==> config.mk <==
export PLATFORM = ihp-sg13g2
export DESIGN_NAME = regfile_gen2
export DESIGN_NICKNAME = d
export VERILOG_FILES = /design/src/rtl/regfile_pkg.sv /design/src/rtl/regfile_gen2_rf_read_mux.sv /design/src/rtl/regfile_gen2.sv
export SDC_FILE = /design/constraint.sdc
export NUM_CORES = 1
export LEC_CHECK = 0
export BUFFER_PORTS_ARGS = -buffer_cell sg13g2_buf_2
export CAP_MARGIN = 20
export CELL_PAD_IN_SITES_DETAIL_PLACEMENT = 1
export CELL_PAD_IN_SITES_GLOBAL_PLACEMENT = 2
export CORE_MARGIN = 20
export CORE_UTILIZATION = 39
export CTS_CLUSTER_SIZE = 6
export DETAILED_ROUTE_END_ITERATION = 6
export GPL_TIMING_DRIVEN = 0
export PLACE_DENSITY_LB_ADDON = 0.12
export SLEW_MARGIN = 15
export SYNTH_ARGS = -nofsm -noshare
export SYNTH_HDL_FRONTEND = slang
export SYNTH_SLANG_ARGS = --single-unit
==> constraint.sdc <==
create_clock -name Clk -period 1.33 [get_ports Clk]
set_clock_uncertainty 0.1 [all_clocks]
set_input_delay 0.1995 -clock Clk [delete_from_list [all_inputs] [get_ports Clk]]
set_output_delay 0.1995 -clock Clk [all_outputs]
set_load 0.01 [all_outputs]
==> src/rtl/regfile_pkg.sv <==
// Shared types and default sizes for the gen2 register file.
package regfile_pkg;
  localparam int RF_W  = 8;
  localparam int RF_D  = 4;
  localparam int RF_NF = 4;

  typedef enum logic {RF_IDLE, RF_LOAD_PEND} rf_state_e;

  typedef enum logic [1:0] {
    FLG_GE = 2'd0,
    FLG_EQ = 2'd1,
    FLG_LT = 2'd2,
    FLG_OV = 2'd3
  } flag_idx_e;
endpackage

==> src/rtl/regfile_gen2_rf_read_mux.sv <==
// One read port: shift-pair address override, then zero register, bypass, array read.
module rf_read_mux #(
  parameter int W       = 8,
  parameter int D       = 4,
  parameter int PORT    = 0,
  parameter int SHIFT_A = 6,
  parameter int SHIFT_B = 7,
  parameter int ZERO_R0 = 0,
  parameter int BYPASS  = 1
) (
  input  logic                     Shift,
  input  logic [D-1:0]             Addr,
  input  logic [(1<<D)-1:0][W-1:0] Regs,
  input  logic                     WrKeep,
  input  logic [D-1:0]             WrAddr,
  input  logic [W-1:0]             DataIn,
  output logic [W-1:0]             DataOut
);
  logic [D-1:0] effAddr;

  // Shift redirects the address only; zero and bypass still apply to the redirected read.
  always_comb begin
    effAddr = Addr;
    if (Shift && PORT == 0) effAddr = D'(SHIFT_A);
    if (Shift && PORT == 1) effAddr = D'(SHIFT_B);
  end

  always_comb begin
    DataOut = Regs[effAddr];
    if (ZERO_R0 != 0 && effAddr == '0)
      DataOut = '0;
    else if (BYPASS != 0 && WrKeep && effAddr == WrAddr)
      DataOut = DataIn;
  end
endmodule

==> src/rtl/regfile_gen2.sv <==
// Register file with NRD read ports, one write port, two-cycle immediate load and flag register.
module regfile_gen2
  import regfile_pkg::*;
#(
  parameter int W       = RF_W,
  parameter int D       = RF_D,
  parameter int NRD     = 2,
  parameter int NF      = RF_NF,
  parameter int SHIFT_A = 6,
  parameter int SHIFT_B = 7,
  parameter int ZERO_R0 = 0,
  parameter int BYPASS  = 1,
  parameter int STICKY  = 0
) (
  input  logic                    Clk,
  input  logic                    Reset,
  input  logic                    Start,
  input  logic                    WriteEn,
  input  logic                    RegSet,
  input  logic                    Shift,
  input  logic [NRD-1:0][D-1:0]   Raddr,
  input  logic [D-1:0]            Waddr,
  input  logic [W-1:0]            DataIn,
  input  logic                    FlagSetEn,
  input  logic [NF-1:0]           FlagIn,
  output logic [NRD-1:0][W-1:0]   DataOut,
  output logic [NF-1:0]           Flags,
  output logic                    IsLoadingReg,
  output logic                    DbgState
);
  logic [(1<<D)-1:0][W-1:0] regs;
  rf_state_e                state;
  logic [D-1:0]             loadTgt;
  logic                     loadPend;
  logic                     weEff;
  logic                     wrKeep;
  logic [D-1:0]             wAddrEff;

  assign loadPend = (state == RF_LOAD_PEND);
  assign weEff    = !Reset && !Start && (loadPend || WriteEn);
  assign wAddrEff = loadPend ? loadTgt : (Shift ? D'(SHIFT_B) : Waddr);
  // A write to R0 with the zero register enabled is dropped, so it must not bypass either.
  assign wrKeep   = weEff && !(ZERO_R0 != 0 && wAddrEff == '0);

  assign IsLoadingReg = loadPend;
  assign DbgState     = state;

  always_ff @(posedge Clk) begin
    if (Reset) begin
      regs    <= '0;
      state   <= RF_IDLE;
      loadTgt <= '0;
      Flags   <= '0;
    end else begin
      if (wrKeep) regs[wAddrEff] <= DataIn;

      case (state)
        RF_IDLE: begin
          if (RegSet && !Start) begin
            state   <= RF_LOAD_PEND;
            loadTgt <= Raddr[1];
          end
        end
        RF_LOAD_PEND: state <= RF_IDLE;
        default:      state <= RF_IDLE;
      endcase

      if (FlagSetEn)        Flags <= FlagIn;
      else if (STICKY == 0) Flags <= '0;
    end
  end

  for (genvar i = 0; i < NRD; i++) begin : g_rd
    rf_read_mux #(
      .W(W), .D(D), .PORT(i), .SHIFT_A(SHIFT_A), .SHIFT_B(SHIFT_B),
      .ZERO_R0(ZERO_R0), .BYPASS(BYPASS)
    ) u_mux (
      .Shift  (Shift),
      .Addr   (Raddr[i]),
      .Regs   (regs),
      .WrKeep (wrKeep),
      .WrAddr (wAddrEff),
      .DataIn (DataIn),
      .DataOut(DataOut[i])
    );
  end
endmodule

Word level (Yosys, flattened, before mapping):

Index checks and enable logic that the tools add are counted.

* equality and inequality tests: 2
* bitwise logic cells: 2
* reductions and logical operators: 11
* multiplexer cells: 15
* order comparisons: 4

Operators by type and width (number)
* bitwise mux 128 bit: 1
* binary-select mux 8 bit (select 4 bit): 2
* 2-to-1 mux 8 bit: 5
* demux 8 bit (select 4 bit): 1
* 2-to-1 mux 4 bit: 4
* less-than comparator 4 x 5 -> 1 bit (second input constant): 3
* == test 4 bit: 2
* logical AND 1 bit: 6
* greater-or-equal comparator 4 x 1 -> 1 bit (second input constant): 1
* logical NOT 1 bit: 2
* inverter 1 bit: 2
* case mux 1 bit (2 select lines): 1
* AND reduction 2 bit: 1
* OR reduction 2 bit: 1
* logical OR 1 bit: 1
* 2-to-1 mux 1 bit: 1

* register bits: 137
* logic and storage cells: 53

Logic depth before layout (Yosys ltp):

Gate-level depths: netlist of the first run.

* word-level depth: 7
* depth in mapped cells: 10

Modules after synthesis:

Synthesis of the first run repeated with hierarchy kept, for this count alone.

* cells, all modules: 984
* area total of the unflattened synthesis: 16693.1 um^2

By module, submodules not included
* regfile_gen2: instances 1, cells each 521, sequential area each 6711.5 um^2, area an instance 11450.6 um^2
* rf_read_mux at g_rd[1].u_mux: instances 1, cells each 229, sequential area each 0.0 um^2, area an instance 2623.2 um^2
* rf_read_mux at g_rd[0].u_mux: instances 1, cells each 234, sequential area each 0.0 um^2, area an instance 2619.2 um^2

Least setup slack after synthesis of the first run:

Ideal clock, no wire load.

* path kind: input to output
* start: in Raddr[2] (netlist bit)
* end: out DataOut[5] (netlist bit)
* data arrival time: 1.166 ns
* cell stages on the path: 7
* slack: -0.136 ns
* buffers on the path: 3
* cell sequence: buf_2 buf_2 buf_2 mux4_1 o21ai_1 o21ai_1 mux2_1

RTL lines
* start, declared: line regfile_gen2.sv:21 `input logic [NRD-1:0][D-1:0] Raddr,`
* end, declared: line regfile_gen2.sv:26 `output logic [NRD-1:0][W-1:0] DataOut,`

==> run_results.csv, run 1 <==
group,metric,value,unit
status,status,"finished, violations left",
status,violations,"max-fanout violations, negative setup slack",
clock_tree,clockBufferDepth,3,
global_route,maximum_number_of_pins_on_one_net_before_global_route_repair,17,
cells_and_area,final_cell_count_no_fill,1310,
critical_path,worst-path-max-fanout,8,
place,numPortBuffers,35,
cells_and_area,layout.nets,1333,
power_and_ir_drop,cellLeakagePower,1260,nW
clock_tree,clkSlewWorstSetupHoldPaths,0.03,ns
critical_path,crit_top_cell,"sg13g2_buf_4",
cells_and_area,final-seq-area,6720,um2
sta,setup_total_negative_slack,-43.48,ns
synthesis,synthDominantAreaCellType,"sg13g2_dfrbpq_1",
power_and_ir_drop,worst_ir_drop_vdd,9.00,mV
critical_path,delay_contributed_by_the_slowest_stage_of_the_critical_path,0.18,ns
critical_path,list_of_cells_traversed_by_the_critical_path,"buf_8 -> buf_8 -> buf_4 -> buf_4 -> buf_4 -> buf_4 -> buf_4 -> a22oi_1 -> a21o_1 -> o21ai_1 -> mux2_1 -> buf_2",
global_route,first_global_vias,8584,
clock_tree,cts_max_level,5,
global_route,grt_overflow,0,
critical_path,crit_path_start_kind,"primary input",
sta,fanout_violations,1,
cells_and_area,antenna-diode-count,0,
synthesis,post_synth_inst_count,963,
floorplanning,start_util,40.1,%
clock_tree,worst_skew_pair.late_latency,0.38,ns
flow_run,cap_viol_max_count,0,
clock_tree,tritoncts_num_sinks,137,
routing,drt.antenna.violating_nets,0,
synthesis,netlist-cell-type-count,34,
sta,report.final.slew_viol_count,0,
synthesis,netlist_area,16500,um2
sta,layout_worst_path_cycle_share,147,%
cells_and_area,layout.filler_cells,2670,
floorplanning,floorplan.die_area,60300,um2
floorplanning,die_w,246,um
cells_and_area,multi_input_gate_area,9010,um2
global_route,track_usage,11.9,%
cells_and_area,drive_gt1_share,22.2,%
routing,detail_route.wirelength,54600,um
synthesis,synth-seq-area-share,40.7,%
sta,setup_violations,144,
critical_path,cp_data_required_time,1.03,ns
sta,worstMarginPinSlew,0.390,ns
synthesis,most_frequently_used_cell_type_in_the_post_synthesis_netlist,"sg13g2_mux2_1",
floorplanning,rows,53,
critical_path,timing.setup.critical_path_class,"primary input to output pin",
routing,drt_iter0_markers,518,
sta,finalCriticalPeriod,1.95,ns
routing,drt_drc_violations_left,0,
floorplanning,well_tap_count,0,
place,hpwl,41100,um
critical_path,worst_path_max_delay_cell,"sg13g2_a21o_1",
sta,slew_headroom,84.5,%
synthesis,synth_top_area_share,40.7,%
routing,detailroute.wirelength.metal4,2910,um
place,dpl.cell_count,1207,
power_and_ir_drop,post-layout-total-power,12.1,mW
routing,metal3WireLength,23900,um
routing,drt_pass1_iterations,4,
synthesis,yosys-top-cells-count,"sg13g2_mux2_1 (151), sg13g2_nor2b_1 (147), sg13g2_dfrbpq_1 (137), sg13g2_o21ai_1 (86), sg13g2_a21oi_1 (59)",
sta,post-route-worst-setup-slack,-0.624,ns
synthesis,yosys_register_bits,137,
floorplanning,design.core.area,41100,um2
global_route,antenna_found_initial,0,
routing,drt-metal2-wl,27700,um
synthesis,ys.flop_type,"sg13g2_dfrbpq_1",
routing,vias,8348,
worst_hold_path,worst_hold_path_type,"primary input to flop",
sta,max_freq,512,MHz
routing,route.detailed.wl_per_inst,41.6,um
clock_tree,tritoncts.num_buffers,49,
clock_tree,cts.root.buffer_cell,"sg13g2_buf_8",
floorplanning,die_h,246,um
synthesis,synth.top_cells.by_area,"sg13g2_dfrbpq_1 (41%), sg13g2_mux2_1 (17%), sg13g2_nor2b_1 (8.1%)",
critical_path,cp.buffers_inverters,8,
place,routabilityCongestion,0.496,
critical_path,type_of_element_capturing_the_critical_path,"output pin",
power_and_ir_drop,power.density,560,nW/um2
synthesis,synth-warning-count,1,
cells_and_area,flow.area_growth_from_synthesis,30.9,%
sta,final-hold-violation-count,0,
critical_path,cp_top_family,"buffers and inverters",
critical_path,crit_arrival,1.65,ns
floorplanning,pin_count,53,
clock_tree,cts_tree,"built",
global_route,grt_pass1_wl,76700,um
synthesis,syn-mean-instance-area,17.1,um2
sta,grt_setup_unrepaired,"true",
routing,drt-vias-per-instance,6.37,
==> final timing paths <==
check | from | to | slack (ns) | depth (start not counted)
worst max-delay path | Raddr[0] | DataOut[0] | -0.62 | 12
worst max register to register | DbgState | regs[65] | -0.35 | 12
worst min register to register | regs[43] | regs[43] | 0.22 | 2
worst min-delay path | Start | loadTgt[0] | 0.05 | 4
==> cells by family (layout without fill, tap and decap cells) <==
group	after synthesis	in the layout	synth area share (%)
buffers and inverters	123	334	6.57
muxes	179	179	23.1
DFF	137	137	40.7
xor gates and xnor gates	12	12	1.06
and+or+nand+nor	324	324	17.6
AOI/OAI and AO/OA	187	187	10.9
other	1	137	0.0440
==> flip-flops by register name, indices dropped and copies added (netlist names) <==
register / flops
regs: 128
Flags: 4
loadTgt: 4
DbgState: 1
==> metal layers <==
metal	vias to the layer above	global-route usage, %	share of wire (%)
Metal1	4041	-	-
Metal2	4039	29.5	51
Metal3	266	18.5	44
Metal5	-	0	0.0018
Metal4	2	0.892	5.3
==> cells in the final DEF, fill, tap and decap left out, drive strengths merged <==
cell type,instances
nor4,4
and2,15
a221oi,5
a21o,8
nand4,2
nor2,13
or3,1
and4,1
and3,3
nor2b,148
xnor2,7
xor2,5
mux4,28
dlygate4sd3,8
mux2,151
o21ai,86
nor3,19
nand3b,2
nand3,9
or2,5
buf,301
tiehi,137
dfrbpq,137
nand2,51
or4,1
a21oi,59
inv,25
nand2b,50
a22oi,29
==> worst reg2reg max path, delay by kind of cell (launching register included) <==
family	cells	stage delay, ns
AOI/OAI and AO/OA	1	0.10
and+or+nand+nor	4	0.42
muxes	1	0.15
buffers and inverters	6	0.59
DFF	1	0.19
==> metrics by stage <==
step           setup slack (ns)  util [%]  area, um2  hold WS [ns]
2_1_floorplan           -0.0402         -      17700         0.185
3_3_place_gp             -0.755      43.9      18000         0.213
3_5_place_dp              -1.20      45.2      18600         0.218
4_1_cts                  -0.627      51.8      21300        0.0289
5_1_grt                  -0.740      52.6      21600        0.0194
6_report                 -0.624      52.6      21600        0.0457
==> repair_timing <==
item / 4_1_cts / 5_1_grt
setup buffers: 35 / 9
pin swaps: 17 / 19
cloned: 0 / 0
gates resized for setup: 147 / 58
hold buffers: 8 / 0
hold endpoints to repair: 4 / 0
endpoints found under the setup margin: 145 / 144
==> final cells by class <==
cell class,instances,area share (%)
Buffer,103,6.75
Clock buffer,50,7.00
Clock inverter,9,0.227
Inverter,16,0.446
Multi-Input combinational cell,702,41.8
Sequential cell,137,31.1
Tie cell,137,4.61
Timing Repair Buffer,156,8.08
==> power by group <==
part | internal, mW | switching [mW]
registers | 5.62 | 0.0158
clock network | 3.60 | 1.69
logic | 0.499 | 0.667
total | 9.72 | 2.38
(Power assumes the default switching activity.)
==> run 2: changes to the inputs <==
--- a/config.mk
+++ b/config.mk
@@ -10,7 +10,7 @@
 export CELL_PAD_IN_SITES_DETAIL_PLACEMENT = 1
 export CELL_PAD_IN_SITES_GLOBAL_PLACEMENT = 2
 export CORE_MARGIN = 20
-export CORE_UTILIZATION = 39
+export CORE_UTILIZATION = 43
 export CTS_CLUSTER_SIZE = 6
 export DETAILED_ROUTE_END_ITERATION = 6
 export GPL_TIMING_DRIVEN = 0
==> constraint.sdc (replaced) <==
create_clock -name Clk -period 2.2 [get_ports Clk]
set_clock_uncertainty 0.1 [all_clocks]
set_input_delay 0.33 -clock Clk [delete_from_list [all_inputs] [get_ports Clk]]
set_output_delay 0.33 -clock Clk [all_outputs]
set_load 0.01 [all_outputs]
==> run_results.csv, run 2 (synthesized netlist as in run 1, its figures left out) <==
group,metric,value,unit
cells_and_area,drive_gt1_share,16.2,%
sta,worstMarginPinSlew,0.361,ns
cells_and_area,flow.area_growth_from_synthesis,24.4,%
place,numPortBuffers,35,
critical_path,type_of_element_capturing_the_critical_path,"output pin",
sta,grt_setup_unrepaired,"true",
clock_tree,worst_skew_pair.late_latency,0.37,ns
power_and_ir_drop,power.density,352,nW/um2
routing,drt-vias-per-instance,6.50,
clock_tree,clockBufferDepth,3,
clock_tree,cts_tree,"built",
place,placement.setup.worst_slack,-0.706,ns
routing,route.detailed.wl_per_inst,41.1,um
place,hpwl,40200,um
floorplanning,well_tap_count,0,
sta,setup_violations,5,
sta,report.final.slew_viol_count,0,
clock_tree,cts_max_level,5,
routing,drt_drc_violations_left,0,
cells_and_area,most_common_cell_after_layout_fill_and_taps_aside,"sg13g2_mux2_1",
sta,max_freq,451,MHz
routing,drt.antenna.violating_nets,0,
floorplanning,die_w,236,um
cells_and_area,antenna-diode-count,0,
sta,final-hold-violation-count,0,
place,routabilityCongestion,0.517,
critical_path,crit_path_start_kind,"primary input",
clock_tree,tritoncts_num_sinks,137,
routing,drt_pass1_iterations,4,
cells_and_area,final_cell_count_no_fill,1274,
routing,vias,8275,
routing,drt_iter0_markers,496,
global_route,grt_overflow,0,
global_route,maximum_number_of_pins_on_one_net_before_global_route_repair,17,
routing,detailroute.wirelength.metal4,3340,um
power_and_ir_drop,post-layout-total-power,7.21,mW
power_and_ir_drop,worst_ir_drop_vdd,4.80,mV
floorplanning,die_h,236,um
floorplanning,pin_count,53,
sta,post-route-worst-setup-slack,-0.0172,ns
flow_run,cap_viol_max_count,0,
cells_and_area,post-route-util,54.4,%
cells_and_area,layout.nets,1298,
floorplanning,start_util,43.8,%
floorplanning,rows,51,
routing,drt-metal2-wl,25400,um
routing,metal3WireLength,23500,um
power_and_ir_drop,cellLeakagePower,1090,nW
floorplanning,floorplan.die_area,55600,um2
global_route,track_usage,12.4,%
global_route,first_global_vias,8522,
clock_tree,tritoncts.num_buffers,49,
status,violations,"max-fanout violations, negative setup slack",
critical_path,cp_data_required_time,1.77,ns
sta,setup_total_negative_slack,-0.0509,ns
cells_and_area,reg_top3,"regs (128), Flags (4), loadTgt (4)",
sta,fanout_violations,1,
critical_path,timing.setup.critical_path_class,"primary input to output pin",
sta,layout_worst_path_cycle_share,101,%
sta,slew_headroom,85.6,%
floorplanning,design.core.area,37700,um2
critical_path,crit_arrival,1.79,ns
routing,detail_route.wirelength,52400,um
cells_and_area,largest_register_ffs,128,
clock_tree,clkSlewWorstSetupHoldPaths,0.03,ns
cells_and_area,leading_cell_types_in_the_layout_fill_and_taps_excluded,"sg13g2_mux2_1 (151), sg13g2_nor2b_1 (145), sg13g2_tiehi (137)",
clock_tree,cts.root.buffer_cell,"sg13g2_buf_8",
global_route,grt_pass1_wl,73100,um
cells_and_area,largest_register,"regs",
sta,finalCriticalPeriod,2.22,ns
status,status,"finished, violations left",
worst_hold_path,worst_hold_path_type,"primary input to flop",
global_route,antenna_found_initial,0,
critical_path,worst-path-max-fanout,8,
place,dpl.cell_count,1207,
run 2: stage by stage:
step,hold WS (ns),cell area (um2)
after floorplan,0.190,17500
after global placement,0.206,17800
after detailed placement,0.213,18300
after CTS,0.103,20300
after global routing,0.0921,20500
final,0.132,20500
run 2: worst max-delay path, stage by stage:
cell and delay, ns:
sg13g2_buf_2 0.07, sg13g2_buf_8 0.07, sg13g2_buf_2 0.12, sg13g2_buf_2 0.14, sg13g2_buf_8 0.11, sg13g2_buf_4 0.12, sg13g2_buf_8 0.10, sg13g2_nor2_1 0.05
sg13g2_o21ai_1 0.23, sg13g2_buf_8 0.17, sg13g2_mux2_1 0.18, sg13g2_buf_2 0.09
run 2: routing by layer:
metal,vias up,global-route usage [%],share of wire [%]
Metal5,-,0.0251,0.16
Metal4,9,1.36,6.4
Metal3,301,20.0,45
Metal2,4006,29.4,49
Metal1,3959,-,-
run 2: what timing repair did:
action / CTS / global route
endpoints found under the setup margin: 16 / 16
endpoints found under the hold margin: 4 / 0
hold buffers: 4 / 0
pin swaps: 7 / 13
setup buffers: 2 / 6
resized for setup: 84 / 36
run 2: final timing paths:
| check | from | to | slack, ns | cells past startpoint |
|---|---|---|---|---|
| worst min register to register | loadTgt[2] | loadTgt[2] | 0.23 | 2 |
| worst min-delay path | FlagSetEn | Flags[1] | 0.13 | 3 |
| worst max register to register | DbgState | regs[46] | 0.20 | 12 |
| worst max-delay path | Shift | DataOut[8] | -0.02 | 12 |
run 2: final cells by class:
type | instances | area [um2]
clock buffers | 49 | 1500
tie cells | 137 | 994
clock inverters | 9 | 49.0
fillers | 2482 | 17200
multi-input cells | 702 | 8750
flip-flops and latches | 137 | 6720
inverters | 16 | 90.7
repair buffers | 120 | 1300
plain buffers | 104 | 1090
run 2: where the power goes:
part           switching (mW)  internal (mW)
sequential             0.0104           3.40
clock                   0.980           2.17
combinational           0.388          0.269
total                    1.38           5.83
==> run 3: changes to the inputs <==
--- a/config.mk
+++ b/config.mk
@@ -5,12 +5,13 @@
 export SDC_FILE = /design/constraint.sdc
 export NUM_CORES = 1
 export LEC_CHECK = 0
+export ABC_AREA = 1
 export BUFFER_PORTS_ARGS = -buffer_cell sg13g2_buf_2
 export CAP_MARGIN = 20
 export CELL_PAD_IN_SITES_DETAIL_PLACEMENT = 1
 export CELL_PAD_IN_SITES_GLOBAL_PLACEMENT = 2
 export CORE_MARGIN = 20
-export CORE_UTILIZATION = 43
+export CORE_UTILIZATION = 38
 export CTS_CLUSTER_SIZE = 6
 export DETAILED_ROUTE_END_ITERATION = 6
 export GPL_TIMING_DRIVEN = 0
==> run_results.csv, run 3 <==
group,metric,value,unit
place,cell_area_placed,19500,um2
critical_path,cp_top_family,"buffers and inverters",
floorplanning,start_util,39.2,%
critical_path,cp_data_required_time,1.77,ns
floorplanning,well_tap_count,0,
sta,worstMarginPinSlew,0.420,ns
synthesis,syn-mean-instance-area,12.0,um2
place,numPortBuffers,40,
floorplanning,rows,55,
synthesis,synthDominantAreaCellType,"sg13g2_dfrbpq_1",
routing,drt_iter0_markers,648,
worst_hold_path,timing.hold.worst_endpoint,"Flags[0]",
global_route,grt_pass1_wl,88500,um
critical_path,list_of_cells_traversed_by_the_critical_path,"buf_8 -> buf_8 -> buf_4 -> nor2_1 -> buf_4 -> buf_4 -> buf_8 -> buf_2 -> buf_8 -> nor2_1 -> nand2_1 -> nand3_1 -> nand2_1 -> nand2_1 -> nand2_1 -> buf_2",
global_route,maximum_number_of_pins_on_one_net_before_global_route_repair,17,
status,status,"finished, violations left",
synthesis,synth.top_cells.by_area,"sg13g2_dfrbpq_1 (39%), sg13g2_nand2_1 (15%), sg13g2_nor2_1 (15%)",
global_route,grt_overflow,0,
status,violations,"max-fanout violations",
critical_path,critical_path.reg2reg.startpoint,"DbgState",
synthesis,ys.flop_type,"sg13g2_dfrbpq_1",
synthesis,synth_top_area_share,38.5,%
critical_path,cp.buffers_inverters,9,
worst_hold_path,hold_depth,2,
flow_run,cap_viol_max_count,0,
place,routabilityCongestion,0.530,
critical_path,type_of_element_capturing_the_critical_path,"output pin",
clock_tree,worst_skew_pair.late_latency,0.37,ns
critical_path,delay_contributed_by_the_slowest_stage_of_the_critical_path,0.18,ns
routing,vias,10671,
place,hpwl,49900,um
floorplanning,floorplan.die_area,64600,um2
routing,drt_drc_violations_left,0,
sta,report.final.slew_viol_count,0,
synthesis,post_synth_inst_count,1456,
worst_hold_path,worst_hold_path_type,"primary input to flop",
clock_tree,clockBufferDepth,3,
critical_path,worstRegToRegCells,13,
synthesis,netlist_area,17400,um2
cells_and_area,layout.nets,1836,
routing,drt-vias-per-instance,5.89,
synthesis,netlist-cell-type-count,24,
power_and_ir_drop,power.density,342,nW/um2
sta,holdWs,0.0377,ns
sta,max_freq,465,MHz
critical_path,worst-path-max-fanout,8,
floorplanning,pin_count,53,
floorplanning,die_w,254,um
critical_path,r2r_slack,0.28,ns
critical_path,crit_path_start_kind,"primary input",
sta,grt_setup_unrepaired,"true",
critical_path,timing.setup.critical_path_class,"primary input to output pin",
global_route,first_global_vias,10813,
global_route,antenna_found_initial,0,
global_route,track_usage,12.6,%
synthesis,yosys-top-cells-count,"sg13g2_nand2_1 (355), sg13g2_nor2_1 (349), sg13g2_dfrbpq_1 (137), sg13g2_nor3_1 (114), sg13g2_inv_1 (97)",
clock_tree,clkSlewWorstSetupHoldPaths,0.03,ns
sta,slew_headroom,83.3,%
cells_and_area,reg_top3,"regs (128), Flags (4), loadTgt (4)",
critical_path,worst_path_max_delay_cell,"sg13g2_nand3_1",
cells_and_area,largest_register_ffs,128,
synthesis,synth-warning-count,1,
critical_path,crit-reg2reg-capture,"regs[40]",
clock_tree,tritoncts_num_sinks,137,
cells_and_area,leading_cell_types_in_the_layout_fill_and_taps_excluded,"sg13g2_nor2_1 (344), sg13g2_nand2_1 (329), sg13g2_tiehi (137)",
clock_tree,cts_tree,"built",
power_and_ir_drop,worst_ir_drop_vdd,12.0,mV
floorplanning,die_h,254,um
cells_and_area,antenna-diode-count,0,
routing,route.detailed.wl_per_inst,34.4,um
floorplanning,design.core.area,44400,um2
clock_tree,cts.root.buffer_cell,"sg13g2_buf_8",
critical_path,crit_arrival,1.72,ns
synthesis,synth-seq-area-share,38.5,%
routing,drt.antenna.violating_nets,0,
power_and_ir_drop,cellLeakagePower,1350,nW
cells_and_area,largest_register,"regs",
routing,drt_pass1_iterations,5,
sta,layout_worst_path_cycle_share,97.7,%
cells_and_area,flow.area_growth_from_synthesis,24.3,%
sta,finalCriticalPeriod,2.15,ns
worst_hold_path,timing.hold.worst.start,"FlagSetEn",
sta,final-hold-violation-count,0,
routing,detail_route.wirelength,62300,um
cells_and_area,final_design_area_no_fill,21700,um2
clock_tree,tritoncts.num_buffers,49,
sta,setup_violations,0,
synthesis,most_frequently_used_cell_type_in_the_post_synthesis_netlist,"sg13g2_nand2_1",
cells_and_area,most_common_cell_after_layout_fill_and_taps_aside,"sg13g2_nor2_1",
clock_tree,cts_max_level,5,
cells_and_area,post-route-util,48.8,%
cells_and_area,drive_gt1_share,15.2,%
synthesis,yosys_register_bits,137,
sta,fanout_violations,1,
[run 3: how the worst max path moves through the flow]
stage / startpoint / depth (start not counted) / slack, ns / to
3_3_place_gp: Raddr[4] / 13 / 0.08 / DataOut[13]
5_1_grt: DbgState / 13 / -0.02 / DataOut[9]
3_5_place_dp: Raddr[2] / 14 / -0.41 / DataOut[0]
2_1_floorplan: Shift / 11 / 0.60 / DataOut[0]
6_report: Shift / 16 / 0.05 / DataOut[5]
4_1_cts: Raddr[4] / 13 / 0.003 / DataOut[10]
[run 3: worst register-to-register path, stage by stage, from the launching register on]
cell,delay (ns)
sg13g2_dfrbpq_2,0.19
sg13g2_buf_8,0.09
sg13g2_nor2_2,0.12
sg13g2_nand2b_2,0.09
sg13g2_nand2_2,0.06
sg13g2_buf_2,0.11
sg13g2_inv_1,0.06
sg13g2_nor3_2,0.32
sg13g2_nand2_1,0.14
sg13g2_buf_4,0.11
sg13g2_buf_1,0.18
sg13g2_inv_8,0.06
sg13g2_nor2_1,0.04
sg13g2_nor3_1,0.08
[run 3: logic make-up after synthesis]
kind of cell              count (synthesis)  share of synthesized area, %
buffers and inverters                   218                          10.1
DFF                                     137                          38.5
AOI/OAI and AO/OA                       103                          5.36
xor gates and xnor gates                  6                         0.500
and+or+nand+nor                         991                          45.5
other                                     1                        0.0417
[run 3: what timing repair did]
action	CTS	global route
gates resized for setup	48	66
setup buffers	5	13
hold buffers	4	0
pin swaps	8	21
endpoints found under the setup margin	16	16
hold endpoints to repair	4	0
[run 3: power by group]
group	internal, mW	switching [mW]
Sequential	3.41	0.0114
Clock	2.17	1.01
Combinational	0.261	0.553
Total	5.84	1.57
[run 3: through the flow]
stage	setup TNS (ns)	setup WS (ns)	std cells	power, mW
2_1_floorplan	0	0.603	1592	3.86
3_3_place_gp	0	0.0784	1632	4.13
3_5_place_dp	-7.80	-0.406	1735	4.19
4_1_cts	0	0.00333	1801	7.38
5_1_grt	-0.165	-0.0214	1812	7.63
6_report	0	0.0500	1812	7.42
[run 3: layout make-up]
cell class                 instances  area, um2
inverter                         111        726
sequential                       137       6710
timing repair buffer             165       1600
tie                              137        994
clock buffer                      49       1500
fill                            3357      22700
buffer                           104       1020
clock inverter                     9       49.0
multi-input combinational       1100       9060
[run 3: metal layers]
layer	wire length, um	share of wire (%)	global-route usage, %	vias to the layer above
Metal5	95	0.15	0	-
Metal4	3500	5.6	0.361	8
Metal2	30500	49	30.4	5076
Metal3	28300	45	20.6	347
Metal1	-	-	-	5240
